==> src/rtl/serial_key_lock_pkg.sv <==
// Shared types and helpers for the serial key lock.
// The SHIFT_DEBOUNCE_EN macro is consumed by serial_key_lock.sv.
package serial_key_lock_pkg;

    typedef enum logic [1:0] {
        COLLECT  = 2'd0,
        CHECK    = 2'd1,
        UNLOCKED = 2'd2,
        LOCKOUT  = 2'd3
    } state_t;

    // Bits needed to hold any value in 0..max_val (at least one bit).
    function automatic int cnt_width(input int max_val);
        return (max_val < 1) ? 1 : $clog2(max_val + 1);
    endfunction

endpackage

==> src/rtl/serial_key_lock_sync_edge_det.sv <==
// Synchroniser for an asynchronous strobe, an optional level debouncer,
// and a single-cycle rising-edge pulse taken from the final level.
module sync_edge_det
    import serial_key_lock_pkg::*;
#(
    parameter int SYNC_STAGES     = 2,
    parameter bit DEBOUNCE_EN     = 1'b0,
    parameter int DEBOUNCE_CYCLES = 16
) (
    input  logic clk,
    input  logic rst_n,
    input  logic async_in,
    output logic rise
);

    logic [SYNC_STAGES-1:0] sync_r;
    logic                   sync_lvl;
    logic                   lvl;
    logic                   lvl_q;

    // Metastability chain; the last stage is the usable synchronous level.
    always_ff @(posedge clk or negedge rst_n) begin
        if (!rst_n) sync_r <= '0;
        else        sync_r <= {sync_r[SYNC_STAGES-2:0], async_in};
    end

    assign sync_lvl = sync_r[SYNC_STAGES-1];

    generate
        if (DEBOUNCE_EN && DEBOUNCE_CYCLES > 0) begin : g_debounce
            localparam int CW = cnt_width(DEBOUNCE_CYCLES - 1);
            logic [CW-1:0] run_cnt;
            logic          filt;

            // Filtered level follows the input only after a full run of
            // DEBOUNCE_CYCLES consecutive samples that disagree with it.
            always_ff @(posedge clk or negedge rst_n) begin
                if (!rst_n) begin
                    run_cnt <= '0;
                    filt    <= 1'b0;
                end else if (sync_lvl == filt) begin
                    run_cnt <= '0;
                end else if (run_cnt == CW'(DEBOUNCE_CYCLES - 1)) begin
                    run_cnt <= '0;
                    filt    <= sync_lvl;
                end else begin
                    run_cnt <= run_cnt + 1'b1;
                end
            end

            assign lvl = filt;
        end else begin : g_raw
            assign lvl = sync_lvl;
        end
    endgenerate

    // Previous level, for rising-edge detection.
    always_ff @(posedge clk or negedge rst_n) begin
        if (!rst_n) lvl_q <= 1'b0;
        else        lvl_q <= lvl;
    end

    assign rise = lvl & ~lvl_q;

endmodule

==> src/rtl/serial_key_lock.sv <==
// Multi-level serial key checker: words shifted in MSB-first on a slow
// strobe are compared against per-level keys; NUM_KEYS matches unlock,
// MAX_FAILS consecutive mismatches force a timed lockout.
// Define SHIFT_DEBOUNCE_EN to debounce the shift strobe.
module serial_key_lock
    import serial_key_lock_pkg::*;
#(
    parameter int                          KEY_W           = 16,
    parameter int                          NUM_KEYS        = 4,
    parameter logic [NUM_KEYS*KEY_W-1:0]   KEYS            = 64'hBEEF_CAFE_1337_39C3,
    parameter int                          MAX_FAILS       = 3,
    parameter int                          LOCKOUT_CYCLES  = 1024,
    parameter int                          SYNC_STAGES     = 2,
    parameter int                          DEBOUNCE_CYCLES = 16
) (
    input  logic                            clk,
    input  logic                            rst_n,
    input  logic                            shift,
    input  logic                            d,
    output logic                            led_ok,
    output logic                            led_fail,
    output logic [$clog2(NUM_KEYS+1)-1:0]   level,
    output logic [$clog2(KEY_W+1)-1:0]      bit_cnt
);

    localparam int LV_W = $clog2(NUM_KEYS + 1);
    localparam int BC_W = $clog2(KEY_W + 1);
    localparam int FC_W = cnt_width(MAX_FAILS);
    localparam int LT_W = cnt_width(LOCKOUT_CYCLES - 1);

`ifdef SHIFT_DEBOUNCE_EN
    localparam bit SHIFT_DEBOUNCE = 1'b1;
`else
    localparam bit SHIFT_DEBOUNCE = 1'b0;
`endif

    state_t                 state;
    state_t                 state_nxt;
    logic [KEY_W-1:0]       shreg;
    logic [FC_W-1:0]        fail_cnt;
    logic [LT_W-1:0]        lock_tmr;
    logic [SYNC_STAGES-1:0] d_sync_r;
    logic                   d_sync;
    logic                   shift_rise;
    logic [KEY_W-1:0]       cur_key;
    logic                   key_match;

    sync_edge_det #(
        .SYNC_STAGES     (SYNC_STAGES),
        .DEBOUNCE_EN     (SHIFT_DEBOUNCE),
        .DEBOUNCE_CYCLES (DEBOUNCE_CYCLES)
    ) u_shift_edge (
        .clk      (clk),
        .rst_n    (rst_n),
        .async_in (shift),
        .rise     (shift_rise)
    );

    // Data only needs synchronising; it is sampled when the strobe edge fires.
    always_ff @(posedge clk or negedge rst_n) begin
        if (!rst_n) d_sync_r <= '0;
        else        d_sync_r <= {d_sync_r[SYNC_STAGES-2:0], d};
    end

    assign d_sync = d_sync_r[SYNC_STAGES-1];

    // Select the key for the current level; levels past the last key never reach CHECK.
    always_comb begin
        cur_key = '0;
        for (int k = 0; k < NUM_KEYS; k++) begin
            if (level == LV_W'(k)) cur_key = KEYS[k*KEY_W +: KEY_W];
        end
    end

    assign key_match = (shreg == cur_key);

    // FSM state register.
    always_ff @(posedge clk or negedge rst_n) begin
        if (!rst_n) state <= COLLECT;
        else        state <= state_nxt;
    end

    // FSM next-state decision.
    always_comb begin
        state_nxt = state;
        case (state)
            COLLECT: begin
                if (shift_rise && bit_cnt == BC_W'(KEY_W - 1)) state_nxt = CHECK;
            end
            CHECK: begin
                if (key_match)
                    state_nxt = (level == LV_W'(NUM_KEYS - 1)) ? UNLOCKED : COLLECT;
                else
                    state_nxt = (fail_cnt >= FC_W'(MAX_FAILS - 1)) ? LOCKOUT : COLLECT;
            end
            UNLOCKED: state_nxt = UNLOCKED;
            LOCKOUT: begin
                if (lock_tmr == '0) state_nxt = COLLECT;
            end
            default: state_nxt = COLLECT;
        endcase
    end

    // FSM outputs: mismatch pulse lasts exactly the CHECK cycle, lockout holds led_fail.
    always_comb begin
        led_ok   = (state == UNLOCKED);
        led_fail = ((state == CHECK) && !key_match) || (state == LOCKOUT);
    end

    // Shift register, word/level/fail counters and lockout timer; counters saturate.
    always_ff @(posedge clk or negedge rst_n) begin
        if (!rst_n) begin
            shreg    <= '0;
            bit_cnt  <= '0;
            level    <= '0;
            fail_cnt <= '0;
            lock_tmr <= '0;
        end else begin
            case (state)
                COLLECT: begin
                    if (shift_rise) begin
                        shreg <= {shreg[KEY_W-2:0], d_sync};
                        if (bit_cnt != BC_W'(KEY_W)) bit_cnt <= bit_cnt + 1'b1;
                    end
                end
                CHECK: begin
                    shreg   <= '0;
                    bit_cnt <= '0;
                    if (key_match) begin
                        fail_cnt <= '0;
                        if (level != LV_W'(NUM_KEYS)) level <= level + 1'b1;
                    end else begin
                        level <= '0;
                        if (fail_cnt != FC_W'(MAX_FAILS)) fail_cnt <= fail_cnt + 1'b1;
                        if (fail_cnt >= FC_W'(MAX_FAILS - 1))
                            lock_tmr <= LT_W'(LOCKOUT_CYCLES - 1);
                    end
                end
                LOCKOUT: begin
                    if (lock_tmr == '0) begin
                        fail_cnt <= '0;
                        level    <= '0;
                    end else begin
                        lock_tmr <= lock_tmr - 1'b1;
                    end
                end
                default: ;
            endcase
        end
    end

endmodule

==> config.mk <==
export PLATFORM = asap7
export DESIGN_NAME = serial_key_lock
export DESIGN_NICKNAME = d
export VERILOG_FILES = /design/src/rtl/serial_key_lock_pkg.sv /design/src/rtl/serial_key_lock_sync_edge_det.sv /design/src/rtl/serial_key_lock.sv
export SDC_FILE = /design/constraint.sdc
export NUM_CORES = 1
export LEC_CHECK = 0
export BUFFER_PORTS_ARGS = -buffer_cell BUFx2_ASAP7_75t_R
export CORE_ASPECT_RATIO = 1.75
export CORE_UTILIZATION = 35
export CORNER = TC
export DETAILED_ROUTE_END_ITERATION = 8
export SYNTH_ARGS = -nofsm -noshare
export SYNTH_HDL_FRONTEND = slang
export SYNTH_SLANG_ARGS = --single-unit
==> constraint.sdc <==
# times in ps, capacitances in fF
create_clock -name clk -period 680 [get_ports clk]
set_input_delay 0 -clock clk [delete_from_list [all_inputs] [get_ports clk]]
set_output_delay 0 -clock clk [all_outputs]
set_load 5 [all_outputs]
Word level (Yosys, flattened, before mapping)
Cells that the tools add are included.
{"block": "op_classes", "n_addsub": 4, "n_lt_le_gt_ge": 1, "eq_ne": 20, "mux": 26, "bitwise_logic": 2, "reduce_logical": 15}
{"operator": "16-bit two-way mux", "n": 4}
{"operator": "16-bit one-hot mux with 2 select lines", "n": 1}
{"operator": "10-bit two-way mux", "n": 3}
{"operator": "10-bit one-hot mux with 2 select lines", "n": 1}
{"operator": "16-bit == test", "n": 1}
{"operator": "2-bit != test, second input constant", "n": 8}
{"operator": "14-bit two-way mux", "n": 1}
{"operator": "2-bit two-way mux", "n": 7}
{"operator": "10-bit logical NOT", "n": 1}
{"operator": "5-bit two-way mux", "n": 2}
{"operator": "5-bit one-hot mux with 2 select lines", "n": 1}
{"operator": "10-bit by 1-bit subtractor with 10-bit output, second input constant", "n": 1}
{"operator": "3-bit two-way mux", "n": 3}
{"operator": "3-bit AND reduction", "n": 3}
{"operator": "2-bit one-hot mux with 4 select lines", "n": 1}
{"operator": "3-bit by 2-bit == test with 1-bit output, second input constant", "n": 2}
{"operator": "3-bit by 2-bit != test with 1-bit output, second input constant", "n": 2}
{"operator": "3-bit one-hot mux with 2 select lines", "n": 1}
{"operator": "5-bit by 1-bit adder with 5-bit output, second input constant", "n": 1}
{"operator": "5-bit by 4-bit == test with 1-bit output, second input constant", "n": 1}
{"operator": "5-bit != test, second input constant", "n": 1}
{"operator": "2-bit == test, second input constant", "n": 2}
{"operator": "2-bit one-hot mux with 2 select lines", "n": 1}
{"operator": "2-bit AND reduction", "n": 2}
{"operator": "other kinds (15)", "n": 17}
{"block": "word_totals", "reg_bits": 43, "inputBits": 4, "out_inout_bits": 10, "elab_cells": 77}

Depth between registers and ports, before layout
Gate-level depths: netlist of run 1.
{"block": "logic_depth", "word_depth": 9, "depth_mapped": 9, "mapped_depth_nobuf": 7}

Modules after synthesis
A second synthesis of run 1 with hierarchy kept.
{"block": "hier_totals", "hier_cells": 252, "area_unflattened_um2": 36.873}
{"module": "serial_key_lock", "n_inst": 1, "cells_per_inst": 245, "area_per_inst_um2": 35.415}
{"module": "sync_edge_det", "n_inst": 1, "cells_per_inst": 7, "area_per_inst_um2": 1.458}

Worst setup path after synthesis of run 1
Ideal clock, no wire load.
{"block": "synth_timing", "path_type": "reg-to-reg", "startpoint": "reg level[1]", "endpoint": "reg state[1]", "setup_time_ps": 27.4, "t_arrival_ps": 338.8, "path_slack_ps": 313.8, "path_stages_with_launch": 10, "n_path_buf": 2, "cell_sequence": "DFFASRHQNx1 -> INVx2 -> BUFx6f -> OR4x1 -> AO21x1 -> AO221x1 -> OR5x1 -> BUFx6f -> OR3x1 -> NAND3x1"}
{"block": "synth_between", "elab_chain_len": 8}
{"item": "from (decl)", "line_no": "serial_key_lock.sv:22", "rtl": "output logic [$clog2(NUM_KEYS+1)-1:0] level,"}
{"item": "from (signal assigned)", "line_no": "serial_key_lock.sv:131", "rtl": "if (level != LV_W'(NUM_KEYS)) level <= level + 1'b1;"}
{"item": "3-bit logical NOT", "line_no": "serial_key_lock.sv:71", "rtl": "if (level == LV_W'(k)) cur_key = KEYS[k*KEY_W +: KEY_W];"}
{"item": "14-bit two-way mux", "line_no": "serial_key_lock.sv:71"}
{"item": "16-bit two-way mux (3 in series)", "line_no": "serial_key_lock.sv:71"}
{"item": "16-bit == test", "line_no": "serial_key_lock.sv:75", "rtl": "assign key_match = (shreg == cur_key);"}
{"item": "2-bit two-way mux *", "line_no": "serial_key_lock.sv:91", "rtl": "if (key_match)"}
{"item": "2-bit one-hot mux with 4 select lines *", "line_no": "serial_key_lock.sv:86", "rtl": "case (state)"}
{"item": "to (signal assigned)", "line_no": "serial_key_lock.sv:80", "rtl": "else state <= state_nxt;"}
{"item": "to (decl)", "line_no": "serial_key_lock.sv:37", "rtl": "state_t state;"}
Every way passes the cells marked *; elsewhere a longest branch is shown, timed or not.
A chain may end at the register's enable or synchronous reset.

Final worst setup path of run 1
{"block": "layout_timing", "startpoint": "reg level[1]", "endpoint": "out led_fail"}
{"block": "layout_between", "elab_chain_len": 9}
{"item": "3-bit logical NOT", "line_no": "serial_key_lock.sv:71"}
{"item": "14-bit two-way mux", "line_no": "serial_key_lock.sv:71"}
{"item": "16-bit two-way mux (2 in series)", "line_no": "serial_key_lock.sv:71"}
{"item": "16-bit two-way mux *", "line_no": "serial_key_lock.sv:71"}
{"item": "16-bit == test *", "line_no": "serial_key_lock.sv:75"}
{"item": "1-bit logical NOT *", "line_no": "serial_key_lock.sv:107", "rtl": "led_fail = ((state == CHECK) && !key_match) || (state == LOCKOUT);"}
{"item": "1-bit logical AND *", "line_no": "serial_key_lock.sv:107"}
{"item": "1-bit logical OR *", "line_no": "serial_key_lock.sv:107"}
{"item": "to (decl)", "line_no": "serial_key_lock.sv:21", "rtl": "output logic led_fail,"}
Marks and branches as above.

==> impl_metrics.csv, run 1 <==
group,metric,value,unit
setup_path,worst_ep_arrival_time,495,ps
synth,synth.cell_area,37.8,sq um
timing,clock.fmax,2.02,GHz
setup_path,worst_setup_path_end_kind,"output port",
setup_path,startpoint_type,"register",
routing,dr.pass1.iters,7,
floorplan,fp.dieH,15.8,um
hold_path,hold_path_class,"in2async",
synth,ys_seq_area_share,43.1,%
timing,fin_ws,185,ps
timing,rsz0062_at_grt,"no",
routing,vias,2630,
layout,final_cells,422,
synth,syn_inst,267,
synth,avgSynthCellArea,0.142,sq um
place,port_buffers,13,
power,power_density,4740,nW/um^2
floorplan,rows,50,
routing,drc,0,
synth,ys.flop_type,"DFFASRHQNx1",
routing,viasPerCell,6.23,
place,pre_cts_ws,228,ps
clock_network,cts_root_buffer,"BUFx4",
clock_network,clk_pin_slew,27,ps
timing,fin_crit,495,ps
floorplan,die_w,9.86,um
setup_path,cp.required,680,ps
setup_path,path_max_fanout,15,
routing,ant_nets,0,
layout,n_antenna_cell,0,
layout,area_delta_synth_final,15.1,%
routing,wl_per_cell,1.74,um
global_routing,grtUsageTotal,5.97,%
routing,wirelength,735,um
floorplan,core_area,106,sq um
flow_run,maxCapViolCount,0,
floorplan,io_pins,14,
setup_path,path_class,"reg2out",
layout,nNetsFinal,325,
outcome,status,"completed",
global_routing,gr-total-overflow,0,
timing,whs,5.15,ps
synth,ys_seq_elements,43,
routing,drtIter0Drc,36,
place,routabilityCongestion,0.534,
global_routing,grt_max_degree,44,
global_routing,grt_pass1_wl,1190,um
global_routing,grt_pass1_vias,2516,
timing,setup_viol,0,
floorplan,dieArea,155,sq um
power,peakVddDrop,1400,uV
synth,synth_warnings,1,
clock_network,cts_tree,"done",
power,power_leakage,30.6,nW
place,dp_hpwl,546,um
clock_network,htreeDepth,2,
place,dp.cells,404,
timing,min_period_over_period,72.8,%
floorplan,start_util,35.8,%
timing,slew_headroom,30.2,%
clock_network,cts_made_buffers,5,
power,total_power,0.206,mW
timing,fin_setup_tns,0,ps
timing,finalClockSkew,3.67,ps
clock_network,clock_sinks,43,
layout,drive_gt1_share,23.6,%
timing,final_max_slew_viol_count,0,
timing,hold_violations,0,
synth,synth_cell_types,33,
clock_network,cts_buffer_depth,2,
timing,worst-slew-pin-transition,223,ps
clock_network,clk_latency,59,ps
synth,async_flop_share,100,%
worst paths after layout:
check	from	slack, ps	depth (start not counted)	end
worst min register to register	u_shift_edge.sync_r[0]	46	1	u_shift_edge.sync_r[1]
worst min-delay path	rst_n	5	3	bit_cnt[2]
max in group asynchronous	rst_n	637	3	level[1]
min in group clk	d	6	5	d_sync_r[0]
worst max-delay path	level[1]	185	7	led_fail
worst max register to register	level[1]	222	7	lock_tmr[7]
area by class of cell:
| class | instances | area [sq um] |
|---|---|---|
| clock buffer | 5 | 0.510 |
| clock inverter | 3 | 0.292 |
| fill | 566 | 62.2 |
| inverter | 35 | 1.56 |
| multi-input combinational | 170 | 18.4 |
| sequential | 43 | 16.3 |
| tap | 100 | 2.92 |
| tie | 43 | 1.88 |
| timing repair buffer | 23 | 1.68 |
through the flow:
stage	cell area (sq um)	util, %
after detailed placement	42.0	39.8
after floorplan	39.7	-
after global routing	43.6	41.2
final	43.6	41.2
after global placement	42.0	39.8
after CTS	43.6	41.2
registers in the layout, summed over array words and instances (netlist names):
name and flops:
shreg 16, lock_tmr 10, bit_cnt 5, level 3
d_sync_r 2, fail_cnt 2, state 2, u_shift_edge.sync_r 2
u_shift_edge.lvl_q 1
kinds of logic (layout without fill, tap and decap cells):
kind of cell	count (synthesis)	count (layout)	synth area share, %
AOI/OAI and AO/OA	80	80	25.6
and+or+nand+nor	89	89	22.7
other	1	43	0.116
DFF	43	43	43.1
buffers and inverters	53	66	8.10
xor gates and xnor gates	1	1	0.424
routing by layer:
metal	wire (um)	global-route usage, %	up-vias
M1	-	-	1024
M2	248	10.8	1530
M3	442	14.6	62
M4	28	1.30	14
M5	15	1.80	0
M6	0	0	0
M7	0	0	-
cell usage in the layout (no fill, tap or decap), drive strengths merged, types with 7 or more instances in the layout:
| cell | Yosys | layout |
|---|---|---|
| INV | 35 | 38 |
| TIEHI | 1 | 43 |
| AND3 | 13 | 13 |
| OA21 | 16 | 16 |
| OAI22 | 19 | 19 |
| BUF | 18 | 28 |
| DFFASRHQN | 43 | 43 |
| OR4 | 13 | 13 |
| AND2 | 12 | 12 |
| OA211 | 8 | 8 |
| NAND2 | 13 | 13 |
| OAI21 | 7 | 7 |
| AO21 | 13 | 13 |
| OR3 | 11 | 11 |
Yosys cell counts, types with 6 or more instances:
| cell type | count | area, sq um |
|---|---|---|
| BUFx2 | 13 | 0.948 |
| AOI21x1 | 6 | 0.700 |
| OR3x1 | 11 | 0.962 |
| OAI21x1 | 7 | 0.816 |
| DFFASRHQNx1 | 43 | 16.3 |
| NAND2x1 | 13 | 1.14 |
| NOR2x1 | 6 | 0.525 |
| AND3x1 | 13 | 1.14 |
| OR4x1 | 13 | 1.33 |
| INVx1 | 33 | 1.44 |
| AND2x2 | 12 | 1.05 |
| AND4x1 | 6 | 0.612 |
| AO21x1 | 13 | 1.14 |
| OAI22x1 | 19 | 2.77 |
| OA211x2 | 8 | 0.933 |
| OA21x2 | 16 | 1.63 |
repair_timing:
action | CTS | global route
hold buffers | 10 | 0
setup buffers | 0 | 0
gates resized for setup | 0 | 0
endpoints found under the hold margin | 45 | 0
report_power, final:
group	switching, mW	total (mW)	internal, mW
clock network	0.0273	0.0432	0.0159
registers	0.0216	0.0945	0.0729
logic	0.0379	0.0688	0.0309
total	0.0868	0.206	0.120
critical path, stage by stage, from the launching register on:
cell	delay [ps]
DFFASRHQNx1	113
INVx2	54
NAND2x1	33
OR5x1	59
AO221x1	32
OR5x1	76
AND2x2	37
BUFx2	27
(Power assumes the default switching activity.)
==> run 2: changes to the inputs <==
==> constraint.sdc (replaced) <==
# times in ps, capacitances in fF
create_clock -name clk -period 480 [get_ports clk]
set_input_delay 0 -clock clk [delete_from_list [all_inputs] [get_ports clk]]
set_output_delay 0 -clock clk [all_outputs]
set_load 5 [all_outputs]
==> run 2 against run 1 <==
Net effect: first-iteration DRC count grew 28%; power grew 42%; die area is the same; count of clock-buffer cells in the layout is the same.
==> impl_metrics.csv, run 2 (synthesized netlist as in run 1, its figures left out) <==
group,metric,value,unit
timing,rsz0062_at_grt,"no",
setup_path,crit_path_cell_trace,"INVx2 > OR4x1 > AO31x2 > AO221x1 > OR5x1 > AND2x2 > BUFx2",
setup_path,path_class,"reg2out",
layout,largest_register_ffs,16,
routing,wl_per_cell,1.73,um
timing,finalClockSkew,3.90,ps
routing,drtIter0Drc,46,
outcome,status,"completed",
global_routing,use_m2,10.7,%
layout,drive_gt1_share,24.8,%
global_routing,grt_max_degree,44,
setup_path,slowest_delay,108,ps
layout,nNetsFinal,330,
setup_path,worst_setup_path_end_kind,"output port",
setup_path,r2r_cells,7,
place,pre_cts_ws,78.7,ps
global_routing,grtUsageTotal,6.03,%
floorplan,rows,50,
place,dp_hpwl,543,um
clock_network,cts_root_buffer,"BUFx4",
floorplan,core_area,106,sq um
layout,n_antenna_cell,0,
global_routing,m3_usage,14.5,%
power,power_density,6680,nW/um^2
clock_network,cts_buffer_depth,2,
clock_network,clock_sinks,43,
setup_path,critical_path.top_delay_family,"simple AND/OR/NAND/NOR gates",
power,power_leakage,31.6,nW
global_routing,m4_usage,1.56,%
layout,area_delta_synth_final,16.3,%
global_routing,busiest_layer,"M3",
floorplan,start_util,35.8,%
floorplan,fp.dieH,15.8,um
layout,top_register,"shreg",
global_routing,grt_pass1_wl,1190,um
layout,final_cell_mix,"43 x DFFASRHQNx1, 43 x TIEHIx1, 33 x INVx1",
setup_path,r2r-end,"lock_tmr[7]",
timing,final_max_slew_viol_count,0,
place,routabilityCongestion,0.540,
setup_path,slowest_stage,"DFFASRHQNx1",
timing,min_period_over_period,92.9,%
hold_path,hold_path_class,"in2async",
place,port_buffers,13,
timing,fin_ws,33.9,ps
timing,hold_violations,0,
floorplan,die_w,9.86,um
floorplan,io_pins,14,
power,peakVddDrop,1380,uV
global_routing,grt_pass1_vias,2529,
clock_network,cts_tree,"done",
setup_path,worstReg2RegStart,"level[0]",
setup_path,path_max_fanout,14,
layout,largest_registers,"shreg x16, lock_tmr x10, bit_cnt x5",
flow_run,maxCapViolCount,0,
setup_path,cp.required,480,ps
floorplan,dieArea,155,sq um
timing,slew_headroom,40.4,%
routing,viasPerCell,6.37,
clock_network,cts_made_buffers,5,
routing,wirelength,739,um
setup_path,crit_buf_inv,2,
setup_path,startpoint_type,"register",
timing,worst-slew-pin-transition,191,ps
global_routing,gr-total-overflow,0,
timing,fin_setup_tns,0,ps
clock_network,htreeDepth,2,
routing,ant_nets,0,
routing,vias,2718,
timing,setup_viol,0,
routing,drc,0,
routing,dr.pass1.iters,4,
timing,fin_crit,446,ps
setup_path,worst_ep_arrival_time,446,ps
layout,final_core_util,41.6,%
timing,clock.fmax,2.24,GHz
setup_path,rrSetupSlack,71,ps
clock_network,clk_pin_slew,27,ps
clock_network,clk_latency,59,ps
layout,fillers,564,
power,total_power,0.294,mW
## run 2: cell types whose count changed in the layout (fill, tap and decap cells not counted)
| cell | change |
|---|---|
| BUFx3 | +5 |
## run 2: metal layers
metal	share of wire, %	wire length (um)
M2	32	240
M7	0	0
M3	60	443
M6	0	0
M4	5.0	37
M5	2.3	17
## run 2: timing repair
item / CTS / global route
hold endpoints to repair: 45 / 0
gates resized for setup: 0 / 0
setup buffers: 0 / 0
hold buffers: 10 / 0
## run 2: final cells by class
type	count	area [sq um]	share of cell area, %
Clock buffer	5	0.510	1.16
Clock inverter	3	0.292	0.663
Inverter	35	1.56	3.55
Multi-Input combinational cell	170	18.4	41.9
Sequential cell	43	16.3	37.1
Tap cell	100	2.92	6.63
Tie cell	43	1.88	4.28
Timing Repair Buffer	28	2.11	4.81
## run 2: worst reg2reg max path, stage delays in order, from the launching register on
cell and delay [ps]:
DFFASRHQNx1 108, INVx2 39, OR4x1 48, AO31x2 24, AO221x1 31, OR5x1 74
OA211x2 57, OA22x2 25
## run 2: stage by stage
step,hold WS (ps),std cells,area [sq um]
2_1_floorplan,-21.2,309,39.7
3_3_place_gp,5.36,409,42.5
3_5_place_dp,5.47,409,42.5
4_1_cts,3.99,427,44.0
5_1_grt,2.77,427,44.0
6_report,3.39,427,44.0
## run 2: where the power goes
group | switching (mW) | total (mW) | internal [mW]
combinational | 0.0537 | 0.0977 | 0.0440
sequential | 0.0308 | 0.134 | 0.103
clock | 0.0394 | 0.0619 | 0.0225
## run 2: worst max-delay path by stage
stage | from | to | slack [ps] | depth (start not counted)
finish | level[0] | led_fail | 34 | 7
CTS | level[0] | led_fail | 35 | 7
detailed placement | level[0] | lock_tmr[7] | 79 | 7
global route | level[0] | led_fail | 16 | 7
global placement | level[0] | lock_tmr[7] | 83 | 7
floorplan | level[1] | state[1] | 114 | 9
==> run 3: changes to the inputs <==
--- a/config.mk
+++ b/config.mk
@@ -6,10 +6,13 @@
 export NUM_CORES = 1
 export LEC_CHECK = 0
 export BUFFER_PORTS_ARGS = -buffer_cell BUFx2_ASAP7_75t_R
+export CELL_PAD_IN_SITES_DETAIL_PLACEMENT = 1
+export CELL_PAD_IN_SITES_GLOBAL_PLACEMENT = 1
 export CORE_ASPECT_RATIO = 1.75
 export CORE_UTILIZATION = 35
 export CORNER = TC
 export DETAILED_ROUTE_END_ITERATION = 8
+export PLACE_DENSITY_LB_ADDON = 0.1
 export SYNTH_ARGS = -nofsm -noshare
 export SYNTH_HDL_FRONTEND = slang
 export SYNTH_SLANG_ARGS = --single-unit
==> run 3 against run 2 <==
Net effect: non-clock buffer count up 1; clock power up 6.0%; register-to-register slack worse by 4 ps; sequential cell count unchanged; largest cell class unchanged; highest routed layer unchanged.
==> impl_metrics.csv, run 3 (synthesized netlist as in run 1, its figures left out) <==
group,metric,value,unit
outcome,status,"completed",
layout,multi_input_area,18.4,sq um
place,dp.cells,410,
place,routabilityCongestion,0.523,
routing,wirelength,820,um
floorplan,dieArea,155,sq um
setup_path,path_max_fanout,13,
power,power_density,6760,nW/um^2
global_routing,grt_pass1_wl,1330,um
floorplan,start_util,35.8,%
layout,drive_gt1_share,25.0,%
timing,min_period_over_period,93.6,%
routing,drc,0,
layout,nNetsFinal,331,
layout,area_delta_synth_final,16.7,%
timing,rsz0062_at_grt,"no",
setup_path,cp.required,480,ps
global_routing,grt_pass1_vias,2618,
layout,n_antenna_cell,0,
routing,wl_per_cell,1.92,um
clock_network,cts_root_buffer,"BUFx4",
layout,final_cell_mix,"43 x DFFASRHQNx1, 43 x TIEHIx1, 33 x INVx1",
power,clkPwrFrac,22.0,%
timing,finalClockSkew,3.84,ps
power,total_power,0.298,mW
floorplan,io_pins,14,
routing,viasPerCell,6.28,
place,dp_hpwl,615,um
layout,fillers,680,
power,internal-power,0.175,mW
timing,hold_violations,0,
clock_network,cts_tree,"done",
timing,setup_viol,0,
floorplan,core_area,106,sq um
flow_run,maxCapViolCount,0,
layout,ff_latch_area,16.3,sq um
clock_network,clock_sinks,43,
timing,fin_ws,30.7,ps
place,pre_cts_ws,70.5,ps
clock_network,ctsResizeCount,0,
clock_network,cts_made_buffers,5,
setup_path,worst_setup_path_end_kind,"output port",
routing,dr.pass1.iters,3,
layout,top_register,"shreg",
power,p_sw,0.123,mW
timing,final_max_slew_viol_count,0,
hold_path,hold_path_class,"in2async",
routing,drtIter0Drc,49,
floorplan,fp.dieH,15.8,um
timing,clock.fmax,2.23,GHz
timing,whs,2.30,ps
clock_network,cts_buffer_depth,2,
floorplan,rows,50,
power,peakVddDrop,1660,uV
clock_network,htreeDepth,2,
timing,fin_crit,449,ps
layout,largest_register_ffs,16,
layout,largest_registers,"shreg x16, lock_tmr x10, bit_cnt x5",
power,combPwrFrac,33.0,%
place,port_buffers,13,
layout,final_cells,428,
timing,slew_headroom,39.9,%
clock_network,clk_latency,59,ps
timing,fin_setup_tns,0,ps
routing,ant_nets,0,
timing,worst-slew-pin-transition,192,ps
power,power_leakage,31.9,nW
global_routing,grt_max_degree,44,
clock_network,clk_pin_slew,27,ps
floorplan,die_w,9.86,um
routing,vias,2686,
global_routing,gr-total-overflow,0,
setup_path,startpoint_type,"register",
setup_path,worst_ep_arrival_time,449,ps
setup_path,path_class,"reg2out",
global_routing,grtUsageTotal,6.81,%
power,seqPwrFrac,45.0,%
power,switching_share,41.2,%
## run 3: cell count changes in the layout (fill, tap and decap cells not counted), sizes merged
cell  change
INV       -1
BUF       +2
## run 3: repair_timing
item                       4_1_cts  5_1_grt
setup endpoints to repair        0        0
hold endpoints to repair        45        0
setup buffers                    0        0
hold buffers                    10        0
## run 3: worst paths after layout
| path | slack, ps | end | start | cells after the start |
|---|---|---|---|---|
| worst max-delay path | 31 | led_fail | level[1] | 7 |
| worst min-delay path | 2 | bit_cnt[2] | rst_n | 3 |
| worst max register to register | 67 | lock_tmr[7] | level[1] | 7 |
| worst min register to register | 46 | u_shift_edge.sync_r[1] | u_shift_edge.sync_r[0] | 1 |
| max in group asynchronous | 435 | shreg[6] | rst_n | 3 |
| min in group clk | 7 | d_sync_r[0] | d | 5 |
## run 3: power by group through the flow
stage	clock, mW	sequential [mW]	combinational, mW
final	0.0656	0.134	0.0985
after global routing	0.0703	0.137	0.104
after CTS	0.0678	0.135	0.0991
after detailed placement	0	0.137	0.0973
after global placement	0	0.137	0.0970
after floorplan	0	0.128	0.0877
## run 3: critical path: stages (launching register included)
cell         delay (ps)
DFFASRHQNx1          88
INVx2                41
NAND2x1              30
OR5x1                59
AO221x1              33
OR5x1                74
AND2x2               37
BUFx2                27
## run 3: area by class of cell
cell class	count	share of cell area (%)
Multi-Input combinational cell	170	41.7
Sequential cell	43	36.9
Tap cell	100	6.61
Timing Repair Buffer	29	4.99
Tie cell	43	4.26
Inverter	35	3.53
Clock buffer	6	1.55
Clock inverter	2	0.429
## run 3: through the flow
step	utilization (%)	cell area, sq um
finish	41.8	44.1
global route	41.8	44.1
CTS	41.8	44.1
detailed placement	40.2	42.5
global placement	40.2	42.5
floorplan	-	39.7
## run 3: metal layers
layer | wire length (um) | vias to the layer above | GRT usage (%)
M1 | - | 1036 | -
M2 | 278 | 1576 | 12.2
M3 | 500 | 59 | 16.7
M4 | 21 | 15 | 1.33
M5 | 19 | 0 | 2.30
M6 | 0 | 0 | 0
M7 | 0 | - | 0
